[src/rtl/serial_adder_pkg.sv]
// Shared types and helpers for the bit-serial adder.
// The FSM states and the bit-counter width live here.
package serial_adder_pkg;

  typedef enum logic [1:0] {
    IDLE = 2'd0,
    ADD  = 2'd1,
    DONE = 2'd2
  } state_e;

  // The counter must be able to hold WIDTH itself.
  function automatic int cnt_w(input int w);
    return $clog2(w + 1);
  endfunction

endpackage

[src/rtl/full_adder_bit.sv]
// One-bit full-add slice.
// The serial adder reuses this slice on every ADD cycle.
module full_adder_bit (
  input  logic a,
  input  logic b,
  input  logic cin,
  output logic s,
  output logic cout
);

  assign s    = a ^ b ^ cin;
  assign cout = (a & b) | (a & cin) | (b & cin);

endmodule

[src/rtl/serial_adder.sv]
// Bit-serial adder: LSB-first, one bit per clock, with
// valid/ready handshakes on the operand and result sides.
module serial_adder
  import serial_adder_pkg::*;
#(
  parameter int WIDTH = 8
) (
  input  logic             clk,
  input  logic             rst,
  input  logic             in_valid,
  output logic             in_ready,
  input  logic [WIDTH-1:0] a,
  input  logic [WIDTH-1:0] b,
  output logic             out_valid,
  input  logic             out_ready,
  output logic [WIDTH-1:0] sum,
  output logic             carry_out
);

  localparam int CW = cnt_w(WIDTH);
  localparam logic [CW-1:0] LAST = CW'(WIDTH - 1);

  state_e           state_q, state_d;
  logic [WIDTH-1:0] a_sh_q, a_sh_d;
  logic [WIDTH-1:0] b_sh_q, b_sh_d;
  logic [WIDTH-1:0] sum_q, sum_d;
  logic             carry_q, carry_d;
  logic             cout_q, cout_d;
  logic [CW-1:0]    count_q, count_d;
  logic             out_valid_q, out_valid_d;
  logic             fa_s, fa_c;

  full_adder_bit u_fa (
    .a    (a_sh_q[0]),
    .b    (b_sh_q[0]),
    .cin  (carry_q),
    .s    (fa_s),
    .cout (fa_c)
  );

  assign in_ready  = (state_q == IDLE) && !rst;
  assign out_valid = out_valid_q;
  assign sum       = sum_q;
  assign carry_out = cout_q;

  always_comb begin
    state_d     = state_q;
    a_sh_d      = a_sh_q;
    b_sh_d      = b_sh_q;
    sum_d       = sum_q;
    carry_d     = carry_q;
    cout_d      = cout_q;
    count_d     = count_q;
    out_valid_d = out_valid_q;
    unique case (state_q)
      IDLE: begin
        if (in_valid && in_ready) begin
          a_sh_d  = a;
          b_sh_d  = b;
          carry_d = 1'b0;
          count_d = '0;
          state_d = ADD;
        end
      end
      ADD: begin
        a_sh_d  = a_sh_q >> 1;
        b_sh_d  = b_sh_q >> 1;
        // New sum bit enters at the MSB; after WIDTH
        // shifts the LSB-first stream lands in place.
        sum_d            = sum_q >> 1;
        sum_d[WIDTH-1]   = fa_s;
        carry_d          = fa_c;
        count_d          = count_q + CW'(1);
        if (count_q == LAST) begin
          cout_d      = fa_c;
          out_valid_d = 1'b1;
          state_d     = DONE;
        end
      end
      DONE: begin
        if (out_ready) begin
          out_valid_d = 1'b0;
          state_d     = IDLE;
        end
      end
      default: begin
        out_valid_d = 1'b0;
        state_d     = IDLE;
      end
    endcase
  end

  always_ff @(posedge clk) begin
    if (rst) begin
      state_q     <= IDLE;
      a_sh_q      <= '0;
      b_sh_q      <= '0;
      sum_q       <= '0;
      carry_q     <= 1'b0;
      cout_q      <= 1'b0;
      count_q     <= '0;
      out_valid_q <= 1'b0;
    end else begin
      state_q     <= state_d;
      a_sh_q      <= a_sh_d;
      b_sh_q      <= b_sh_d;
      sum_q       <= sum_d;
      carry_q     <= carry_d;
      cout_q      <= cout_d;
      count_q     <= count_d;
      out_valid_q <= out_valid_d;
    end
  end

endmodule

[config.mk]
export PLATFORM = ihp-sg13g2
export DESIGN_NAME = serial_adder
export DESIGN_NICKNAME = d
export VERILOG_FILES = /design/src/rtl/serial_adder_pkg.sv /design/src/rtl/full_adder_bit.sv /design/src/rtl/serial_adder.sv
export SDC_FILE = /design/constraint.sdc
export NUM_CORES = 1
export LEC_CHECK = 0
export ABC_AREA = 0
export BUFFER_PORTS_ARGS = -buffer_cell sg13g2_buf_4
export CORE_MARGIN = 20
export CORE_UTILIZATION = 50
export CTS_CLUSTER_DIAMETER = 100
export CTS_CLUSTER_SIZE = 6
export DETAILED_ROUTE_END_ITERATION = 12
export PLACE_DENSITY = 0.81
export SETUP_SLACK_MARGIN = 0.4
export SLEW_MARGIN = 20
export SYNTH_ARGS = -nofsm -noshare
export SYNTH_HDL_FRONTEND = slang
export SYNTH_SLANG_ARGS = --single-unit
[constraint.sdc]
create_clock -name clk -period 0.9 [get_ports clk]
set_input_delay 0.045 -clock clk [delete_from_list [all_inputs] [get_ports clk]]
set_output_delay 0.045 -clock clk [all_outputs]
set_load 0.02 [all_outputs]
== After elaboration in Yosys (flattened, before gate mapping) ==
Index checks and enable logic that the tools add are counted.

* Add/sub/neg operators: 1
* Eq/ne operators: 6
* Mux-type cells: 15
* Bitwise gates (word level): 8
* Reduce and logical (&&, ||, !) cells: 9

{| class="wikitable"
|+ Operators with widths
! cell !! count
|-
| one-hot mux 8 bit (2 select lines) || 2
|-
| two-way mux 8 bit || 2
|-
| one-hot mux 4 bit (2 select lines) || 1
|-
| two-way mux 2 bit || 3
|-
| one-hot mux 2 bit (3 select lines) || 1
|-
| AND reduction 3 bit || 2
|-
| adder 4 x 1 -> 4 bit (second input constant) || 1
|-
| == test 4 x 3 -> 1 bit (second input constant) || 1
|-
| two-way mux 4 bit || 1
|-
| != test 2 bit (second input constant) || 2
|-
| AND reduction 2 bit || 2
|-
| AND 1 bit || 3
|-
| two-way mux 1 bit || 3
|-
| one-hot mux 1 bit (3 select lines) || 1
|-
| == test 2 x 1 -> 1 bit (second input constant) || 1
|-
| == test 2 bit (second input constant) || 1
|-
| logical AND 1 bit || 2
|-
| zero test 2 bit || 1
|-
| != test 2 x 1 -> 1 bit (second input constant) || 1
|-
| bitwise OR 1 bit || 2
|-
| one-hot mux 1 bit (2 select lines) || 1
|-
| nonzero test 2 bit || 1
|-
| XOR 1 bit || 2
|-
| zero test 1 bit || 1
|-
| NOT 1 bit || 1
|}

* Flip-flop bits (word level): 33
* Input bits: 20
* Output and inout bits: 11
* Word-level logic and storage cells: 47

== Logic depth before layout (Yosys ltp) ==
Gate-level depths: netlist (run 1).

* Word-level depth: 5
* Depth in mapped cells: 6
* Gate-level depth less buffers: 4

== By module ==
A second synthesis (run 1) with hierarchy kept.

* Cell total of the unflattened synthesis: 186
* Area total of the unflattened synthesis: 3158.8 um^2

{| class="wikitable"
|+ Modules (own cells, without submodules)
! module !! instances !! cells each !! area an instance (um^2) !! seq. area each (um^2)
|-
| serial_adder || 1 || 181 || 3106.2 || 1616.6
|-
| full_adder_bit || 1 || 5 || 52.6 || 0.0
|}

== Least setup slack after synthesis (run 1) ==
OpenSTA, ideal clock, no wires.

* Kind: reg-to-reg
* Start: reg state_q[1]
* End: reg cout_q (netlist: carry_out)
* Library setup time: 0.124 ns
* Data arrival time: 0.760 ns
* Data required time: 0.776 ns
* Path slack: 0.015 ns
* Cell stages (with the launch flop): 7
* Buffers on the path: 2
* Period minus slack after synthesis: 0.885 ns
* Cells stage by stage: dfrbpq_1 > buf_8 > nand2b_1 > buf_4 > or3_1 > a21o_1 > a21oi_2

* Longest elaborated chain between the ends: 2

{| class="wikitable"
|+ RTL lines
! what !! RTL line !! RTL
|-
| start: declaration || serial_adder.sv:23 || <nowiki>state_e state_q, state_d;</nowiki>
|-
| start signal: assignment || serial_adder.sv:104 || <nowiki>state_q <= state_d;</nowiki>
|-
| == test 2 x 1 -> 1 bit || serial_adder.sv:55 || <nowiki>unique case (state_q)</nowiki>
|-
| AND reduction 2 bit (no line) || -- ||
|-
| end signal: assignment || serial_adder.sv:109 || <nowiki>cout_q <= cout_d;</nowiki>
|-
| end: declaration || serial_adder.sv:28 || <nowiki>logic cout_q, cout_d;</nowiki>
|}

Every way passes these cells.
A chain may end at the register's enable or synchronous reset.

== Worst setup path after layout (run 1) ==
* Start: reg state_q[0]
* End: reg b_sh_q[7]

* Longest elaborated chain between the ends: 5
* Elaborated cells between the ends (all ways): 8
* Those cells by class: eq/ne: 2; mux: 1; reduce/logical: 5

{| class="wikitable"
|+ RTL lines
! what !! RTL line !! RTL
|-
| zero test 2 bit || serial_adder.sv:41, serial_adder.sv:55 ||
|-
| logical AND 1 bit || serial_adder.sv:41 || <nowiki>assign in_ready = (state_q == IDLE) && !rst;</nowiki>
|-
| logical AND 1 bit || serial_adder.sv:57 || <nowiki>if (in_valid && in_ready) begin</nowiki>
|-
| != test 2 x 1 -> 1 bit (no line) || -- ||
|-
| AND reduction 2 bit (no line) || -- ||
|-
| end signal: assignment || serial_adder.sv:106 || <nowiki>b_sh_q <= b_sh_d;</nowiki>
|-
| end: declaration || serial_adder.sv:25 || <nowiki>logic [WIDTH-1:0] b_sh_q, b_sh_d;</nowiki>
|}

Parallel ways exist; a longest one is shown, timed or not.

==> results of run 1 <==
## flip-flops by register name, summed over array words and instances (netlist names)
signal,cells
a_sh_q,8
carry_out,1
out_valid,1
carry_q,1
count_q,4
b_sh_q,8
state_q,2
sum,8
## power by group through the flow
stage	Sequential, mW	Clock [mW]	Combinational (mW)
CTS	2.10	0.775	0.328
finish	2.11	0.758	0.387
detailed placement	2.12	0	0.285
global placement	2.11	0	0.279
floorplan	2.11	0	0.178
global route	2.11	0.835	0.423
## per-stage QoR
stage,hold slack [ns],utilization (%)
6_report,0.01085,81.35
5_1_grt,-0.002282,81.35
4_1_cts,0.001071,77.39
3_5_place_dp,0.2316,67.90
3_3_place_gp,0.2230,67.90
2_1_floorplan,0.1593,-
## synth_stat cells (all sizes together)
| cell type | number | share of area, % |
|---|---|---|
| tiehi | 1 | 0.24 |
| nand3 | 7 | 2.1 |
| nand2b | 3 | 0.89 |
| a22oi | 14 | 5.0 |
| dfrbpq | 33 | 53 |
| a221oi | 6 | 2.9 |
| nand2 | 21 | 5.0 |
| and2 | 1 | 0.30 |
| nand3b | 1 | 0.42 |
| a21oi | 14 | 4.5 |
| mux2 | 1 | 0.60 |
| nor3 | 11 | 3.3 |
| buf | 14 | 4.9 |
| o21ai | 11 | 3.3 |
| nor2 | 34 | 8.2 |
| and3 | 1 | 0.42 |
| or3 | 1 | 0.42 |
| xnor2 | 2 | 0.95 |
| a21o | 1 | 0.42 |
| inv | 17 | 3.1 |
## cells by family (layout without fill, tap and decap cells)
family / after synthesis / count (layout) / share of synthesized area, %
compound gates: 46 / 46 / 16.08
xor+xnor: 2 / 2 / 0.9537
buf+inv: 31 / 114 / 7.987
flops: 33 / 33 / 53.11
mux: 1 / 1 / 0.5961
other cells: 1 / 33 / 0.2384
simple gates: 80 / 80 / 21.04
## worst max-delay path by stage
stage                       startpoint                      end  slack (ns)  cells past startpoint
3_3_place_gp   state_q[1]$_SDFFE_PP0P_  count_q[3]$_SDFFE_PP0P_        0.03                      5
4_1_cts        state_q[0]$_SDFFE_PP0P_   b_sh_q[7]$_SDFFE_PP0P_        0.06                      4
6_report       state_q[0]$_SDFFE_PP0P_   b_sh_q[7]$_SDFFE_PP0P_        0.03                      4
2_1_floorplan  state_q[1]$_SDFFE_PP0P_   carry_out$_SDFFE_PP0P_        0.02                      6
5_1_grt        state_q[0]$_SDFFE_PP0P_  count_q[2]$_SDFFE_PP0P_       -0.06                      4
3_5_place_dp   state_q[1]$_SDFFE_PP0P_  count_q[0]$_SDFFE_PP0P_        0.02                      5
## layer usage
layer	part of all wire [%]	up-vias
Metal5	0.18	-
Metal4	5.1	2
Metal3	38	60
Metal2	56	733
Metal1	-	877
## repair_timing
action,CTS,global route
setup buffers,16,8
hold endpoints to repair,1,1
hold buffers,1,1
cloned,0,0
setup endpoints to repair,44,44
pin swaps,16,15
gates resized for setup,46,27
## final cells by class
cell class                      instances  area [um^2]
Fill cell                             212         1041
Multi-Input combinational cell        129         1312
Timing Repair Buffer                   81         1074
Inverter                               17        103.4
Clock inverter                          7        38.10
Clock buffer                            9        130.6
Sequential cell                        33         1646
Tie cell                               33        239.5
==> reports/results.tsv, run 1 <==
metric	value	unit
outcome	completed	
Worst Path Required	0.99	ns
reg-to-reg setup timing slack	0.03	ns
Metal3 WL post-DR	2637	um
Tightest Pin Transition	0.1845	ns
CTS Root Cell	buf_4	
Final HPWL DP	4481	um
setup TNS	0	ns
max_slew headroom	92.64	%
Crit Path Max Fanout	7	
Starting DRT DRC Count	103	
Hold Path Class	in2reg	
synthesized cell area	3045	um^2
CP top delay family	compound AO/OA/AOI/OAI gates	
Synth-to-Final Area Change	49.23	%
wl on Metal2	3850	um
vias in the first global route	1631	
commonest non-fill, non-tap cell in the layout	buf_1	
Top Ports	31	
Tapcell Cnt	0	
worst skew pair latency	0.22	ns
DRC	0	
Buf/Inv on CP	1	
Clk pwr share	23.3	%
setup violators final	0	
Metal4 Use GR	0	%
Clock H-tree levels	3	
Net count, final	324	
layout cell share with drive strength beyond 1	33.01	%
Final Cycle Share	97.14	%
post-synthesis cell count	194	
GPL Wtd Cong	0.4958	
core area	5585	um^2
final WL	6852	um
worst reg2reg path startpoint	state_q[0]$_SDFFE_PP0P_	
number of synthesized register bits	33	
sw power	0.5983	mW
Yosys Warn Count	1	
Max-Cap Viols	0	
Max Buffers Root-to-Sink	2	
Overflow after GRT	0	
pre-CTS worst setup slack	0.01875	ns
hold wc startpoint	rst	
crit end category	flop	
n_diodes	0	
power density cells	715.5	nW/um^2
critical path data arrival time	0.97	ns
vias per cell	5.411	
initial antenna violation count	0	
sw frac	18.40	%
Post-DP Area	3792	um^2
num rows	19	
CTS buffer count	9	
port bufs	30	
critical path class	reg2reg	
routed length on Metal4	351	um
Metal2 Usage GRT	17.92	%
largest net degree at the start of global routing	9	
Tot Pwr	3.251	mW
first-pass GRT wire length	10040	um
maximum VDD drop	0.01164	V
Reg power frac	64.8	%
Clock Skew	0.006422	ns
Sinks on Clock Net	33	
reg2reg path depth	4	
Leakage	104.3	nW
Metal3 usage	9.474	%
Die H	118.0	um
Avg Cell Area, Syn	15.69	um^2
Internal	2.652	mW
crit-path max cell delay	0.23	ns
RSZ-0062 raised after global routing	yes	
GRT Total Usage	6.574	%
total number of vias	1672	
Post-DRT Antenna Nets	0	
CP max stage cell	dfrbpq_2	
final worst slack	0.02570	ns
Final Non-Filler Cells	309	
Yosys cell types	26	
CP Cell Sequence	o21ai_1 > buf_2 > a22oi_1 > nor2_1	
Worst-path clk slew	0.04	ns
CTS tree	built	
fmax	1.144	GHz
Top Usage Layer GRT	Metal2	
Worst setup SP type	flop	
Final Cell Area	4543	um^2
Final Hold Viols	0	
Placed Instances	267	
most frequent cells in the layout	buf_1 (34), tiehi (33), buf_4 (32)	
max-fanout violation count	0	
Starting Density	54.52	%
Tmin final	0.8743	ns
register area share after synthesis	53.11	%
drt pass-1 iters	4	
Max Transition Viols Final	0	
Die ar.	13930	um^2
wire per inst	22.17	um
Die Wd	118.0	um
Comb pwr share	11.9	%
hold path depth	2	
Worst Hold Path EP	a_sh_q[6]$_SDFFE_PP0P_	
r2r endpoint	b_sh_q[7]$_SDFFE_PP0P_	
No activity file was read; power rests on OpenSTA's default activity.
==> run 2, diff against run 1 <==
Settings changed: PLACE_DENSITY 0.81 to 0.8, SYNTH_HIERARCHICAL from default to 1.
==> run 2 against run 1 <==
Effect of this change: register-to-register slack is essentially flat; non-clock buffer count fell by 4; fmax decreased by 1.5%; design area rose by 1.7%; critical path type unchanged; largest cell class unchanged; highest routed layer unchanged.
==> reports/results.tsv, run 2 <==
metric	value	unit
wl on Metal2	4107	um
final WL	7225	um
Clock Skew	0.009309	ns
Die Wd	119.5	um
worst skew pair latency	0.23	ns
wire per inst	24.33	um
total number of vias	1677	
Final Hold Viols	0	
Hold WS	0.006445	ns
Placed Instances	256	
most frequent cells in the layout	buf_4 (34), tiehi (33), inv_1 (23), buf_1 (23)	
Crit Path Max Fanout	3	
vias in the first global route	1623	
Hold Path Class	in2reg	
setup violators final	0	
n_diodes	0	
Die H	119.5	um
first-pass GRT wire length	10140	um
Clock H-tree levels	3	
vias per cell	5.646	
fmax	1.126	GHz
max_slew headroom	93.23	%
max-fanout violation count	0	
number of synthesized register bits	33	
power density cells	706.9	nW/um^2
post-synthesis cell count	186	
Top Ports	31	
CTS Root Cell	buf_4	
num rows	20	
Tmin final	0.8879	ns
Yosys Warn Count	4	
Worst-path clk slew	0.04	ns
uppermost layer routed	Metal5	
Sinks on Clock Net	33	
core area	5988	um^2
Final Cycle Share	98.66	%
Yosys cell types	26	
largest net degree at the start of global routing	9	
CTS tree	built	
list of most frequent post-synthesis cells	dfrbpq_1 (33), nand2_1 (20), nor2b_1 (19), a21oi_1 (16), inv_1 (16)	
Leakage	129.6	nW
critical path class	reg2reg	
RSZ-0062 raised after global routing	yes	
crit end category	flop	
register area share after synthesis	51.18	%
routed length on Metal4	248	um
commonest non-fill, non-tap cell in the layout	buf_4	
initial antenna violation count	0	
Tot Pwr	3.267	mW
Starting DRT DRC Count	141	
GRT Total Usage	6.503	%
Synth area leaders	dfrbpq_1 (51%), mux2_1 (8.0%), a221oi_1 (6.4%)	
Synth-to-Final Area Change	46.30	%
top cell type by total area after synthesis	dfrbpq_1	
Avg Cell Area, Syn	16.98	um^2
Worst Path Required	1.00	ns
Die ar.	14280	um^2
Tightest Pin Transition	0.1696	ns
Tapcell Cnt	0	
Starting Density	52.76	%
critical path data arrival time	0.99	ns
GPL Wtd Cong	0.4995	
Post-DRT Antenna Nets	0	
Overflow after GRT	0	
setup TNS	0	ns
layout cell share with drive strength beyond 1	34.01	%
Net count, final	312	
drt pass-1 iters	4	
Synth top area share	51.18	%
DRC	0	
outcome	completed	
top-count cell post-synth	dfrbpq_1	
synthesized cell area	3159	um^2
maximum VDD drop	0.003360	V
Max Transition Viols Final	0	
Metal3 WL post-DR	2852	um
Max Buffers Root-to-Sink	2	
port bufs	30	
Final HPWL DP	4156	um
reg-to-reg setup timing slack	0.01	ns
fillers	233	
Max-Cap Viols	0	
CTS buffer count	9	
Final Non-Filler Cells	297	
Worst setup SP type	flop	
Primary FF master, synth	dfrbpq_1	
==> run 2: cell count changes in the layout (fill, tap and decap cells not counted), moves of 5 or more <==
cell and delta:
buf_2 +6, nor2_2 -14, nor2b_1 +18, nor3_2 -5
a22oi_1 -13, a221oi_1 +8, nand2_2 +8, nor2_1 -16
buf_1 -11, nand2_1 -9, mux2_1 +13
==> run 2: area by class of cell <==
class	instances	area, um^2	share of cell area, %
clock buffer	9	130.6	2.827
clock inverter	7	38.10	0.8245
inverter	18	105.2	2.277
multi-input combinational	120	1381	29.88
sequential	33	1644	35.57
tie	33	239.5	5.183
timing repair buffer	77	1083	23.44
==> run 2: repair_timing <==
item	4_1_cts	5_1_grt
endpoints found under the setup margin	44	44
gates resized for setup	50	20
pin swaps	15	7
setup buffers	20	4
hold buffers	1	0
hold endpoints to repair	3	0
==> run 2: power breakdown <==
group          switching (mW)  total (mW)  internal [mW]
clock                   0.396       0.786          0.390
sequential             0.0208        2.09           2.07
combinational           0.182       0.394          0.211
==> run 2: per-layer routing <==
layer / global-route usage, % / vias up
Metal5: 0 / -
Metal4: 0 / 3
Metal3: 9.666 / 48
Metal2: 17.36 / 779
Metal1: - / 847
==> run 2: worst max-delay path, stage by stage, from the launching register on <==
cell      delay (ns)
dfrbpq_2        0.19
buf_4           0.08
nand2b_2        0.13
or3_1           0.19
buf_1           0.10
a21oi_2         0.06
==> run 2: final timing paths <==
path | start | endpoint | depth (start not counted)
min | a[7] | a_sh_q[7]$_SDFFE_PP0P_ | 3
min reg2reg | b_sh_q[7]$_SDFFE_PP0P_ | b_sh_q[7]$_SDFFE_PP0P_ | 2
max reg2reg | state_q[1]$_SDFFE_PP0P_ | state_q[1]$_SDFFE_PP0P_ | 5
max | state_q[1]$_SDFFE_PP0P_ | state_q[1]$_SDFFE_PP0P_ | 5
==> run 2: through the flow <==
stage                     worst slack, ns  util [%]  cell area [um^2]
after global placement            0.08114     64.55              3865
final                             0.01210     77.18              4621
after CTS                         0.05909     75.03              4492
after detailed placement          0.04440     64.55              3865
after floorplan                   0.09091         -              3407
after global routing             -0.01517     77.18              4621
==> run 2: cell families (layout without fill, tap and decap cells) <==
family                    count (synthesis)  in the layout  synth area share, %
buffers and inverters                    32            111                8.099
and+or+nand+nor                          61             61                16.71
AOI/OAI and AO/OA                        43             43                14.82
DFF                                      33             33                51.18
other                                     1             33               0.2298
xor gates and xnor gates                  2              2               0.9190
muxes                                    14             14                8.041
